[config.mk]
export PLATFORM = asap7
export DESIGN_NAME = rle_span_decoder
export DESIGN_NICKNAME = d
export VERILOG_FILES = /design/src/rtl/rle_vga_pkg.sv /design/src/rtl/rle_token_fifo.sv /design/src/rtl/rle_span_decoder.sv
export SDC_FILE = /design/constraint.sdc
export NUM_CORES = 1
export LEC_CHECK = 0
export BUFFER_PORTS_ARGS = -buffer_cell BUFx2_ASAP7_75t_R
export CAP_MARGIN = 20
export CORE_MARGIN = 2.5
export CORE_UTILIZATION = 45
export CORNER = TC
export CTS_CLUSTER_SIZE = 30
export DETAILED_ROUTE_END_ITERATION = 10
export PLACE_DENSITY = 0.65
export SKIP_LAST_GASP = 1
export SYNTH_ARGS = -nofsm -noshare
export SYNTH_HDL_FRONTEND = slang
export SYNTH_SLANG_ARGS = --single-unit
[constraint.sdc]
# times in ps, capacitances in fF
create_clock -name clk -period 293 [get_ports clk]
set_clock_uncertainty 15 [all_clocks]
set_input_delay 14.65 -clock clk [delete_from_list [all_inputs] [get_ports clk]]
set_output_delay 14.65 -clock clk [all_outputs]
set_load 2 [all_outputs]
[src/rtl/rle_vga_pkg.sv]
// rle_vga_pkg: shared widths, token layout and decoder states for the RLE video path
package rle_vga_pkg;
    localparam int DEF_COLOUR_W = 6;
    localparam int DEF_RUN_W = 10;
    localparam logic [DEF_RUN_W-1:0] RUN_EOL = '1;
    typedef struct packed {
        logic [DEF_RUN_W-1:0] run;
        logic [DEF_COLOUR_W-1:0] colour;
    } token_t;
    typedef enum logic [1:0] {IDLE, RUN, EOL} dec_state_t;
endpackage

[src/rtl/rle_token_fifo.sv]
// rle_token_fifo: small token FIFO with wrap-bit pointers and a synchronous flush
module rle_token_fifo #(
    parameter int W = 16,
    parameter int DEPTH = 4
) (
    input  logic                     clk,
    input  logic                     rst,
    input  logic                     flush,
    input  logic                     push,
    input  logic                     pop,
    input  logic [W-1:0]             din,
    output logic [W-1:0]             dout,
    output logic                     full,
    output logic                     empty,
    output logic [$clog2(DEPTH):0]   level
);
    localparam int AW = $clog2(DEPTH);
    logic [W-1:0] mem [DEPTH];
    logic [AW:0] wr, rd;
    logic do_push, do_pop;
    assign do_push = push && !full;
    assign do_pop = pop && !empty;
    assign level = wr - rd;
    assign empty = wr == rd;
    assign full = (wr ^ rd) == {1'b1, {AW{1'b0}}};
    assign dout = mem[rd[AW-1:0]];
    always_ff @(posedge clk or posedge rst) begin
        if (rst) begin
            wr <= '0;
            rd <= '0;
        end else if (flush) begin
            wr <= '0;
            rd <= '0;
        end else begin
            if (do_push) wr <= wr + 1'b1;
            if (do_pop) rd <= rd + 1'b1;
        end
    end
    always_ff @(posedge clk) begin
        if (do_push && !flush) mem[wr[AW-1:0]] <= din;
    end
endmodule

[src/rtl/rle_span_decoder.sv]
// rle_span_decoder: expands buffered {run, colour} tokens into one registered colour per active pixel
import rle_vga_pkg::*;
module rle_span_decoder #(
    parameter int COLOUR_W = DEF_COLOUR_W,
    parameter int RUN_W = DEF_RUN_W,
    parameter int FIFO_DEPTH = 4
) (
    input  logic                          clk,
    input  logic                          rst,
    input  logic                          tok_valid,
    output logic                          tok_ready,
    input  logic [RUN_W+COLOUR_W-1:0]     tok_data,
    input  logic                          frame_start,
    input  logic                          line_start,
    input  logic                          pix_en,
    output logic [COLOUR_W-1:0]           colour_out,
    output logic                          underflow,
    output logic [$clog2(FIFO_DEPTH):0]   fifo_level
);
    localparam logic [RUN_W-1:0] RUN_ALL = '1;
    logic [RUN_W+COLOUR_W-1:0] head;
    logic [RUN_W-1:0] head_run, rem, rem_n;
    logic [COLOUR_W-1:0] head_col, cur, cur_n, colour_n;
    logic full, empty, push, pop, underflow_n;
    dec_state_t state, state_n, base;
    assign tok_ready = !rst && !full && !frame_start;
    assign push = tok_valid && tok_ready;
    assign {head_run, head_col} = head;
    rle_token_fifo #(.W(RUN_W + COLOUR_W), .DEPTH(FIFO_DEPTH)) u_fifo (
        .clk(clk),
        .rst(rst),
        .flush(frame_start),
        .push(push),
        .pop(pop),
        .din(tok_data),
        .dout(head),
        .full(full),
        .empty(empty),
        .level(fifo_level)
    );
    // line_start releases an end-of-line hold before this cycle's pixel is evaluated
    always_comb begin
        base = (line_start && state == EOL) ? IDLE : state;
        state_n = base;
        rem_n = rem;
        cur_n = cur;
        colour_n = '0;
        underflow_n = underflow;
        pop = 1'b0;
        if (frame_start) begin
            state_n = IDLE;
            rem_n = '0;
            underflow_n = 1'b0;
        end else if (pix_en) begin
            if (base == IDLE) begin
                if (empty) begin
                    underflow_n = 1'b1;
                end else begin
                    pop = 1'b1;
                    colour_n = head_col;
                    cur_n = head_col;
                    rem_n = head_run;
                    state_n = (head_run == RUN_ALL) ? EOL : (head_run != '0) ? RUN : IDLE;
                end
            end else begin
                colour_n = cur;
                if (base == RUN) begin
                    rem_n = rem - 1'b1;
                    state_n = (rem == RUN_W'(1)) ? IDLE : RUN;
                end
            end
        end
    end
    always_ff @(posedge clk or posedge rst) begin
        if (rst) begin
            state <= IDLE;
            rem <= '0;
            cur <= '0;
            colour_out <= '0;
            underflow <= 1'b0;
        end else begin
            state <= state_n;
            rem <= rem_n;
            cur <= cur_n;
            colour_out <= colour_n;
            underflow <= underflow_n;
        end
    end
endmodule

==> results of run 1 <==
[through the flow]
stage	hold WS [ps]	setup TNS, ps
finish	3.62	-1908
global route	1.68	-2636
CTS	1.41	-1404
detailed placement	29.8	-954
global placement	29.1	-745
floorplan	5.76	-1396
[what timing repair did]
action / 4_1_cts / 5_1_grt
gates cloned: 12 / 0
setup buffers: 13 / 0
setup endpoints to repair: 91 / 97
hold buffers: 62 / 0
endpoints found under the hold margin: 90 / 0
pin swaps: 20 / 16
resized for setup: 58 / 20
[cells by family after synthesis]
group                    count (synthesis)  synth area share, %
flip-flops                              95                 43.6
AND/OR/NAND/NOR                        118                 15.5
XOR/XNOR                                 8                 1.84
AO/OA/AOI/OAI                          208                 31.3
buffers and inverters                   82                 7.42
adder cells (fa/ha/maj)                  1                0.293
other                                    1               0.0627
[worst register-to-register path, stage delays in order, from the launching register on]
cell	delay, ps
DFFASRHQNx1	69
BUFx3	29
XOR2x2	41
OA31x2	34
AND3x4	32
NAND2x2	19
BUFx6f	30
NAND2x1	17
OA21x2	23
[flip-flops by register name, summed over array words and instances, names as in the netlist]
| name | cells |
|---|---|
| u_fifo.mem | 64 |
| rem | 10 |
| colour_out | 6 |
| cur | 6 |
| u_fifo.rd | 3 |
| u_fifo.wr | 3 |
| state | 2 |
| underflow | 1 |
[final cells by class]
| cell class | instances | area [um^2] | share of cell area (%) |
|---|---|---|---|
| repair buffers | 176 | 16.6 | 18.2 |
| multi-input cells | 335 | 36.0 | 39.6 |
| clock inverters | 3 | 0.277 | 0.305 |
| well taps | 90 | 2.62 | 2.89 |
| flip-flops and latches | 95 | 30.4 | 33.4 |
| tie cells | 31 | 1.36 | 1.49 |
| inverters | 48 | 2.14 | 2.36 |
| clock buffers | 13 | 1.57 | 1.73 |
[power breakdown]
part           leakage, nW  switching (mW)  internal, mW
clock network         2.33           0.132         0.104
registers             18.9          0.0486         0.433
logic                 68.7           0.163         0.218
[worst paths after layout]
path                       slack [ps]                 to  cells after the start
setup / recovery                  -28   u_fifo.mem[1][1]                      8
hold / removal                      4           state[1]                      5
setup reg to reg                  -28   u_fifo.mem[1][1]                      8
hold reg to reg                    38  u_fifo.mem[2][15]                      1
max in group asynchronous         224             rem[5]                      6
min in group asynchronous          11       u_fifo.rd[2]                      6
[cells in the final DEF (no fill, tap or decap), types with 7 or more instances in the layout]
| cell type | count |
|---|---|
| BUFx2 | 96 |
| OA21x2 | 65 |
| DFFHQNx1 | 64 |
| AO21x1 | 62 |
| INVx1 | 46 |
| BUFx3 | 46 |
| NAND2x1 | 35 |
| DFFASRHQNx1 | 31 |
| TIEHIx1 | 31 |
| BUFx6f | 28 |
| OA211x2 | 27 |
| AOI21x1 | 24 |
| NAND2x2 | 23 |
| OAI21x1 | 20 |
| AND2x2 | 12 |
| NOR2x1 | 11 |
| BUFx4 | 9 |
| AND3x1 | 8 |
| NOR2x2 | 7 |
[cells in the mapped netlist]
| cell | instances |
|---|---|
| AOI211x1 | 1 |
| AND2x2 | 12 |
| DFFHQNx1 | 64 |
| BUFx4f | 1 |
| BUFx2 | 19 |
| OR5x1 | 2 |
| OR3x1 | 5 |
| NOR2x1 | 18 |
| DFFASRHQNx1 | 31 |
| TIEHIx1 | 1 |
| AND4x1 | 5 |
| XNOR2x2 | 3 |
| OA211x2 | 27 |
| AOI21x1 | 24 |
| OA31x2 | 1 |
| AO32x1 | 3 |
| OR2x2 | 4 |
| NOR3x1 | 1 |
| NAND2x2 | 4 |
| BUFx6f | 6 |
| OA21x2 | 65 |
| FAx1 | 1 |
| AOI22x1 | 1 |
| OAI22x1 | 4 |
| OR4x1 | 3 |
| INVx1 | 48 |
| NAND2x1 | 54 |
| AO21x1 | 62 |
| OAI21x1 | 20 |
| XOR2x2 | 5 |
| BUFx3 | 8 |
| AND3x1 | 10 |
[routing by layer]
metal / GRT usage (%) / up-vias / part of all wire, %
M7: 0 / - / 0
M1: - / 2077 / -
M2: 14.8 / 2871 / 41
M6: 0 / 0 / 0
M3: 12.1 / 239 / 48
M5: 1.61 / 0 / 2.4
M4: 1.72 / 34 / 9.0
==> results.py, run 1 <==
metrics = {
    "floorplan": {
        "io_pins": 33,
        "start_util_pct": 46.4,
        "core_area_um2": 150,
        "die_area_um2": 304,
        "dieWidth_um": 17.4,
        "rows": 45,
        "fp.dieH_um": 17.4,
    },
    "yosys": {
        "synthCells": 513,
        "synth_seq_cells": 95,
        "postSynthAreaPerCell_um2": 0.136,
        "ys_types": 32,
        "synth_top_cell_by_area": "DFFHQNx1",
        "ys_seq_area_share_pct": 43.6,
        "synth_top_area_share_pct": 26.8,
        "syn_area_um2": 69.7,
        "ys_top_cells_by_area": "DFFHQNx1 27%, DFFASRHQNx1 17%, OA21x2 9.5%",
        "ys_warn_count": 1,
    },
    "layout": {
        "diodes": 0,
        "drive_gt1_share_pct": 49.1,
        "nNetsFinal": 719,
        "area_growth_pct": 30.4,
        "instances_no_fill": 791,
        "fin_area_um2": 91.0,
        "fill_cells": 773,
        "fin_util_pct": 60.5,
    },
    "global_routing": {
        "grt_pass1_wl_um": 2460,
        "overflow": 0,
        "grt_pass1_vias": 4842,
        "grt_max_degree": 27,
        "track_usage_pct": 6.25,
    },
    "drt": {
        "first_pass_iters": 4,
        "drt-m2-wl_um": 612,
        "num_vias": 5221,
        "route.m4.wl_um": 135,
        "drt_wl_total_um": 1510,
        "drc": 0,
        "via_per_inst": 6.60,
        "wl_m3_um": 722,
        "initialDrtViolationCount": 106,
        "final_antenna_net_count": 0,
        "wl_per_cell_um": 1.91,
    },
    "critical_path": {
        "start_kind": "flip-flop",
        "slowest_delay_ps": 69,
        "crit_start": "u_fifo.rd[1]",
        "crit_path_end_kind": "flip-flop",
        "r2r-start": "u_fifo.rd[1]",
        "crit_chain": "BUFx3 > XOR2x2 > OA31x2 > AND3x4 > NAND2x2 > BUFx6f > NAND2x1 > OA21x2",
        "cp_max_fo": 7,
        "worstPathArrival_ps": 361,
        "crit_type": "flip-flop to flip-flop",
        "critPathRequiredTime_ps": 333,
        "cpLargestDelayFamily": "flip-flops",
        "crit_buf_inv": 2,
        "cp_slowest_cell": "DFFASRHQNx1",
    },
    "power_and_ir_drop": {
        "powerDensity_nw_per_um2": 12100,
        "total_leakage_power_nw": 90.0,
        "vdd_drop_max_v": 0.00368,
        "total_power_mw": 1.10,
    },
    "place": {
        "place_ws_ps": -29.2,
        "dpl_cell_area_um2": 78.8,
        "dp.cells": 688,
        "hpwl_um": 991,
        "portBuffers": 32,
        "place.gp.congestion": 0.545,
    },
    "sta": {
        "rsz0062_at_grt": "true",
        "hold_violations": 0,
        "setup_viol": 96,
        "setup_ws_ps": -27.8,
        "relSlewSlack_pct": 67.7,
        "fmax_ghz": 3.12,
        "period_needed_ps": 321,
        "min_period_over_period_pct": 109,
        "worst_pin_slew_ps": 103,
        "slew_violations": 0,
    },
    "clock_network": {
        "cts_made_buffers": 9,
        "cts-root-buf": "BUFx4",
        "clockBufferDepth": 2,
        "cts_sinks": 95,
        "clkLatencyLatePin_ps": 67,
        "clk_pin_slew_worst_paths_ps": 29,
        "htreeDepth": 3,
        "cts_tree": "done",
    },
    "status": {
        "status": "finished, violations left",
        "violations": "negative setup slack",
    },
    "hold_path": {
        "hp-start": "line_start",
        "hp-class": "input pin to flip-flop",
    },
    "run": {
        "cap_violations": 0,
    },
}
No activity file was read; power rests on OpenSTA's default activity.
==> run 2, diff against run 1 <==
--- a/config.mk
+++ b/config.mk
@@ -12,7 +12,8 @@
 export CORNER = TC
 export CTS_CLUSTER_SIZE = 30
 export DETAILED_ROUTE_END_ITERATION = 10
-export PLACE_DENSITY = 0.65
+export MAX_ROUTING_LAYER = M5
+export PLACE_DENSITY = 0.63
 export SKIP_LAST_GASP = 1
 export SYNTH_ARGS = -nofsm -noshare
 export SYNTH_HDL_FRONTEND = slang
==> constraint.sdc (replaced) <==
# times in ps, capacitances in fF
create_clock -name clk -period 400 [get_ports clk]
set_clock_uncertainty 15 [all_clocks]
set_input_delay 20 -clock clk [delete_from_list [all_inputs] [get_ports clk]]
set_output_delay 20 -clock clk [all_outputs]
set_load 2 [all_outputs]
==> run 2 against run 1 <==
- the flow now finishes without violations
- register-to-register slack improved by 57 ps
- fmax decreased by 13%
- flip-flop and latch count unchanged
- combinational power decreased by 38%
- design area decreased by 11%
- hold slack got worse by 0.35 ps
- sequential share of layout area increased by 4.0 points
- wire length decreased by 6.6%
- utilization decreased by 6.4 points
- highest routed layer unchanged
==> results.py, run 2 (synthesized netlist as in run 1, its figures left out) <==
metrics = {
    "critical_path": {
        "start_kind": "flip-flop",
        "r2r-start": "u_fifo.wr[0]",
        "crit_path_end_kind": "flip-flop",
        "critPathRequiredTime_ps": 450,
        "crit_type": "flip-flop to flip-flop",
        "worstPathArrival_ps": 420,
        "reg2reg_depth": 8,
        "r2r-end": "u_fifo.mem[3][2]",
        "cp_max_fo": 18,
        "r2r_slack_ps": 29,
    },
    "power_and_ir_drop": {
        "vdd_drop_max_v": 0.00237,
        "total_power_uw": 767,
        "powerDensity_nw_per_um2": 9430,
        "total_leakage_power_nw": 70.0,
    },
    "floorplan": {
        "core_area_um2": 150,
        "rows": 45,
        "fp.dieH_um": 17.4,
        "io_pins": 33,
        "start_util_pct": 46.4,
        "die_area_um2": 304,
        "dieWidth_um": 17.4,
    },
    "sta": {
        "rsz0062_at_grt": "false",
        "min_period_over_period_pct": 92.7,
        "period_needed_ps": 371,
        "setup_viol": 0,
        "fin_tns_setup_ps": 0,
        "worst_pin_slew_ps": 263,
        "fmax_ghz": 2.70,
        "slew_violations": 0,
        "hold_violations": 0,
        "relSlewSlack_pct": 17.9,
    },
    "layout": {
        "nNetsFinal": 659,
        "seq_area_um2": 30.4,
        "fin_util_pct": 54.1,
        "fin_area_um2": 81.3,
        "area_growth_pct": 16.6,
        "layout_common_cells": "106 x BUFx2, 65 x OA21x2, 64 x DFFHQNx1",
        "layout_commonest_cell": "BUFx2",
        "drive_gt1_share_pct": 39.6,
        "diodes": 0,
        "fill_cells": 801,
        "multiInputGateArea_um2": 34.1,
        "largest_reg_flops": 64,
    },
    "drt": {
        "via_per_inst": 6.68,
        "first_pass_iters": 4,
        "num_vias": 4886,
        "initialDrtViolationCount": 105,
        "routed.top_layer": "M5",
        "wl_per_cell_um": 1.92,
        "final_antenna_net_count": 0,
        "wl_m3_um": 648,
        "drt_wl_total_um": 1410,
        "route.m4.wl_um": 94,
        "drt-m2-wl_um": 626,
        "drc": 0,
    },
    "clock_network": {
        "cts-root-buf": "BUFx4",
        "cts_tree": "done",
        "clkLatencyLatePin_ps": 67,
        "clockBufferDepth": 2,
        "cts_made_buffers": 9,
        "cts_sinks": 95,
        "clk_pin_slew_worst_paths_ps": 28,
        "htreeDepth": 3,
        "postCtsSetupBuffers": 0,
    },
    "place": {
        "dpl_cell_area_um2": 74.0,
        "place.gp.congestion": 0.593,
        "portBuffers": 32,
        "hpwl_um": 941,
    },
    "global_routing": {
        "overflow": 0,
        "grt_pass1_wl_um": 2280,
        "track_usage_pct": 7.54,
        "grt_max_degree": 68,
        "grt_pass1_vias": 4529,
    },
    "hold_path": {
        "hp-start": "tok_valid",
        "holdPathEnd": "u_fifo.wr[0]",
        "hp-class": "input pin to flip-flop",
        "holdPathStages": 5,
    },
    "status": {
        "status": "completed",
    },
    "run": {
        "cap_violations": 0,
    },
}
==> run 2: cell count changes in the layout (fill, tap and decap cells not counted), sizes merged <==
cell,change
BUF,-58
INV,-2
==> run 2: stage by stage <==
stage	hold slack [ps]	setup slack [ps]	instances
global route	2.77	19.6	731
detailed placement	35.1	48.0	642
finish	3.27	29.2	731
CTS	2.23	32.1	731
global placement	34.8	52.5	642
floorplan	11.1	66.7	543
==> run 2: cell type report <==
type / count / share of cell area, %
Clock buffer: 15 / 2.37
Clock inverter: 1 / 0.0896
Inverter: 48 / 2.60
Multi-Input combinational cell: 335 / 41.9
Sequential cell: 95 / 37.4
Tap cell: 90 / 3.23
Tie cell: 31 / 1.67
Timing Repair Buffer: 116 / 10.7
==> run 2: worst max path at each step <==
| stage | depth (start not counted) | startpoint | slack, ps | end |
|---|---|---|---|---|
| 2_1_floorplan | 8 | u_fifo.rd[1] | 67 | state[1] |
| 3_3_place_gp | 7 | u_fifo.wr[0] | 52 | u_fifo.wr[2] |
| 3_5_place_dp | 7 | u_fifo.wr[0] | 48 | u_fifo.wr[2] |
| 4_1_cts | 8 | u_fifo.wr[0] | 32 | u_fifo.mem[3][2] |
| 5_1_grt | 8 | u_fifo.wr[0] | 20 | u_fifo.mem[3][1] |
| 6_report | 8 | u_fifo.wr[0] | 29 | u_fifo.mem[3][2] |
==> run 2: critical path, stage by stage, from the launching register on <==
cell and delay, ps:
DFFASRHQNx1 83, XOR2x2 48, OA31x2 35, AND3x1 37, BUFx3 41, NAND2x2 22
BUFx3 34, OA21x2 30, BUFx2 18
==> run 2: repair_timing <==
item / in CTS / in global routing
endpoints found under the hold margin: 71 / 0
endpoints found under the setup margin: 1 / 0
hold buffers: 73 / 0
gates resized for setup: 1 / 0
==> run 2: report_power, final <==
part | internal (mW) | switching [mW]
sequential | 0.317 | 0.0335
clock | 0.0899 | 0.0926
combinational | 0.125 | 0.109
==> run 2: layer usage <==
| layer | vias up | GRT usage (%) |
|---|---|---|
| M1 | 1959 | - |
| M2 | 2731 | 14.1 |
| M3 | 162 | 10.7 |
| M4 | 34 | 1.67 |
| M5 | 0 | 1.72 |
| M6 | 0 | - |
| M7 | - | - |
==> run 3, diff against run 2 <==
--- a/config.mk
+++ b/config.mk
@@ -8,12 +8,12 @@
 export BUFFER_PORTS_ARGS = -buffer_cell BUFx2_ASAP7_75t_R
 export CAP_MARGIN = 20
 export CORE_MARGIN = 2.5
-export CORE_UTILIZATION = 45
+export CORE_UTILIZATION = 30
 export CORNER = TC
 export CTS_CLUSTER_SIZE = 30
 export DETAILED_ROUTE_END_ITERATION = 10
 export MAX_ROUTING_LAYER = M5
-export PLACE_DENSITY = 0.63
+export PLACE_DENSITY = 0.46
 export SKIP_LAST_GASP = 1
 export SYNTH_ARGS = -nofsm -noshare
 export SYNTH_HDL_FRONTEND = slang
==> constraint.sdc (replaced) <==
# times in ps, capacitances in fF
create_clock -name clk -period 410 [get_ports clk]
set_clock_uncertainty 15 [all_clocks]
set_input_delay 20.5 -clock clk [delete_from_list [all_inputs] [get_ports clk]]
set_output_delay 20.5 -clock clk [all_outputs]
set_load 2 [all_outputs]
==> run 3 against run 2 <==
- flip-flop and latch count unchanged
- critical endpoint is now state[1]
- largest cell class unchanged
- design area grew 0.77%
- global-route usage fell by 1.7 points
- via count is 1.7% lower
- sequential share of layout area is 0.29 points lower
- utilization is 18 points lower
- non-clock buffer count is 1 lower
==> results.py, run 3 (synthesized netlist as in run 1, its figures left out) <==
metrics = {
    "drt": {
        "num_vias": 4805,
        "initialDrtViolationCount": 36,
        "drt-m2-wl_um": 709,
        "final_antenna_net_count": 0,
        "wl_m3_um": 671,
        "drc": 0,
        "via_per_inst": 6.41,
        "drt_wl_total_um": 1510,
        "first_pass_iters": 2,
        "wl_per_cell_um": 2.01,
        "route.m4.wl_um": 79,
    },
    "sta": {
        "setup_ws_ps": 8.69,
        "slew_violations": 0,
        "fmax_ghz": 2.49,
        "hold_violations": 0,
        "relSlewSlack_pct": 15.5,
        "min_period_over_period_pct": 97.9,
        "setup_viol": 0,
        "period_needed_ps": 401,
        "worst_pin_slew_ps": 270,
        "rsz0062_at_grt": "false",
        "fin_tns_setup_ps": 0,
    },
    "layout": {
        "instances_no_fill": 750,
        "layout_commonest_cell": "BUFx2",
        "fin_util_pct": 36.4,
        "fin_area_um2": 82.0,
        "drive_gt1_share_pct": 39.5,
        "largest_reg_flops": 64,
        "area_growth_pct": 17.5,
        "nNetsFinal": 658,
        "layout_common_cells": "105 x BUFx2, 65 x OA21x2, 64 x DFFHQNx1",
        "fill_cells": 1136,
        "diodes": 0,
    },
    "place": {
        "portBuffers": 32,
        "place_ws_ps": 53.7,
        "place.gp.congestion": 0.577,
        "dpl_cell_area_um2": 74.4,
        "hpwl_um": 1030,
        "dp.cells": 661,
    },
    "clock_network": {
        "cts_made_buffers": 9,
        "cts_sinks": 95,
        "htreeDepth": 3,
        "clkLatencyLatePin_ps": 69,
        "cts_tree": "done",
        "postCtsSetupBuffers": 0,
        "cts-root-buf": "BUFx4",
        "clockBufferDepth": 2,
        "clk_pin_slew_worst_paths_ps": 29,
    },
    "critical_path": {
        "critPathRequiredTime_ps": 446,
        "cp_max_fo": 67,
        "crit_type": "flip-flop to flip-flop",
        "crit_path_end_kind": "flip-flop",
        "start_kind": "flip-flop",
        "worstPathArrival_ps": 437,
    },
    "status": {
        "status": "completed",
    },
    "hold_path": {
        "hp-class": "input pin to flip-flop",
    },
    "run": {
        "cap_violations": 0,
    },
    "power_and_ir_drop": {
        "powerDensity_nw_per_um2": 9130,
        "total_leakage_power_nw": 69.7,
        "vdd_drop_max_v": 0.00207,
    },
    "floorplan": {
        "rows": 55,
        "die_area_um2": 410,
        "start_util_pct": 30.9,
        "fp.dieH_um": 20.2,
        "io_pins": 33,
        "core_area_um2": 225,
        "dieWidth_um": 20.2,
    },
    "global_routing": {
        "grt_max_degree": 68,
        "track_usage_pct": 5.83,
        "grt_pass1_vias": 4481,
        "grt_pass1_wl_um": 2370,
        "overflow": 0,
    },
}
==> run 3: area by class of cell <==
type                       count  area [um^2]  area share [%]
inverter                      48         2.11            2.58
clock inverter                 4        0.598           0.729
timing repair buffer         115         8.59            10.5
tie                           31         1.36            1.65
multi-input combinational    335         34.1            41.6
clock buffer                  12         1.59            1.94
tap                          110         3.21            3.91
sequential                    95         30.4            37.1
==> run 3: through the flow <==
step	hold WS (ps)	power, mW
finish	5.79	0.748
global route	0.579	0.776
CTS	2.05	0.755
detailed placement	36.3	0.568
global placement	35.7	0.567
floorplan	11.6	0.536
==> run 3: where the power goes <==
group          switching, mW  total (mW)  internal [mW]  leakage (nW)
Clock                  0.101       0.180         0.0787          2.54
Combinational          0.106       0.227          0.121          48.3
Sequential            0.0323       0.341          0.309          18.9
==> run 3: path summary, 6_finish.rpt <==
kind	from	end	slack, ps	cells after the start
max in group asynchronous	rst	u_fifo.wr[2]	329	2
min in group asynchronous	rst	underflow	8	2
worst min register to register	u_fifo.mem[2][15]	u_fifo.mem[2][15]	38	1
worst max-delay path	u_fifo.rd[1]	state[1]	9	8
worst max register to register	u_fifo.rd[1]	state[1]	9	8
worst min-delay path	tok_valid	u_fifo.wr[0]	6	5
==> run 3: critical path: stages (launching register included) <==
cell and delay (ps):
DFFASRHQNx1 71, BUFx6f 36, NAND2x1 33, OA211x2 36
OAI22x1 15, OR5x1 55, OR3x1 36, AOI21x1 13
BUFx2 19
==> run 3: timing repair <==
action	CTS	global route
gates resized for setup	0	1
endpoints found under the setup margin	0	2
hold buffers	73	0
endpoints found under the hold margin	71	0
==> run 3: metal layers <==
layer	up-vias	GRT usage, %	part of all wire [%]
M7	-	-	0
M6	0	-	0
M5	0	1.54	3.2
M4	27	0.974	5.2
M3	143	8.11	44
M2	2679	11.3	47
M1	1956	-	-
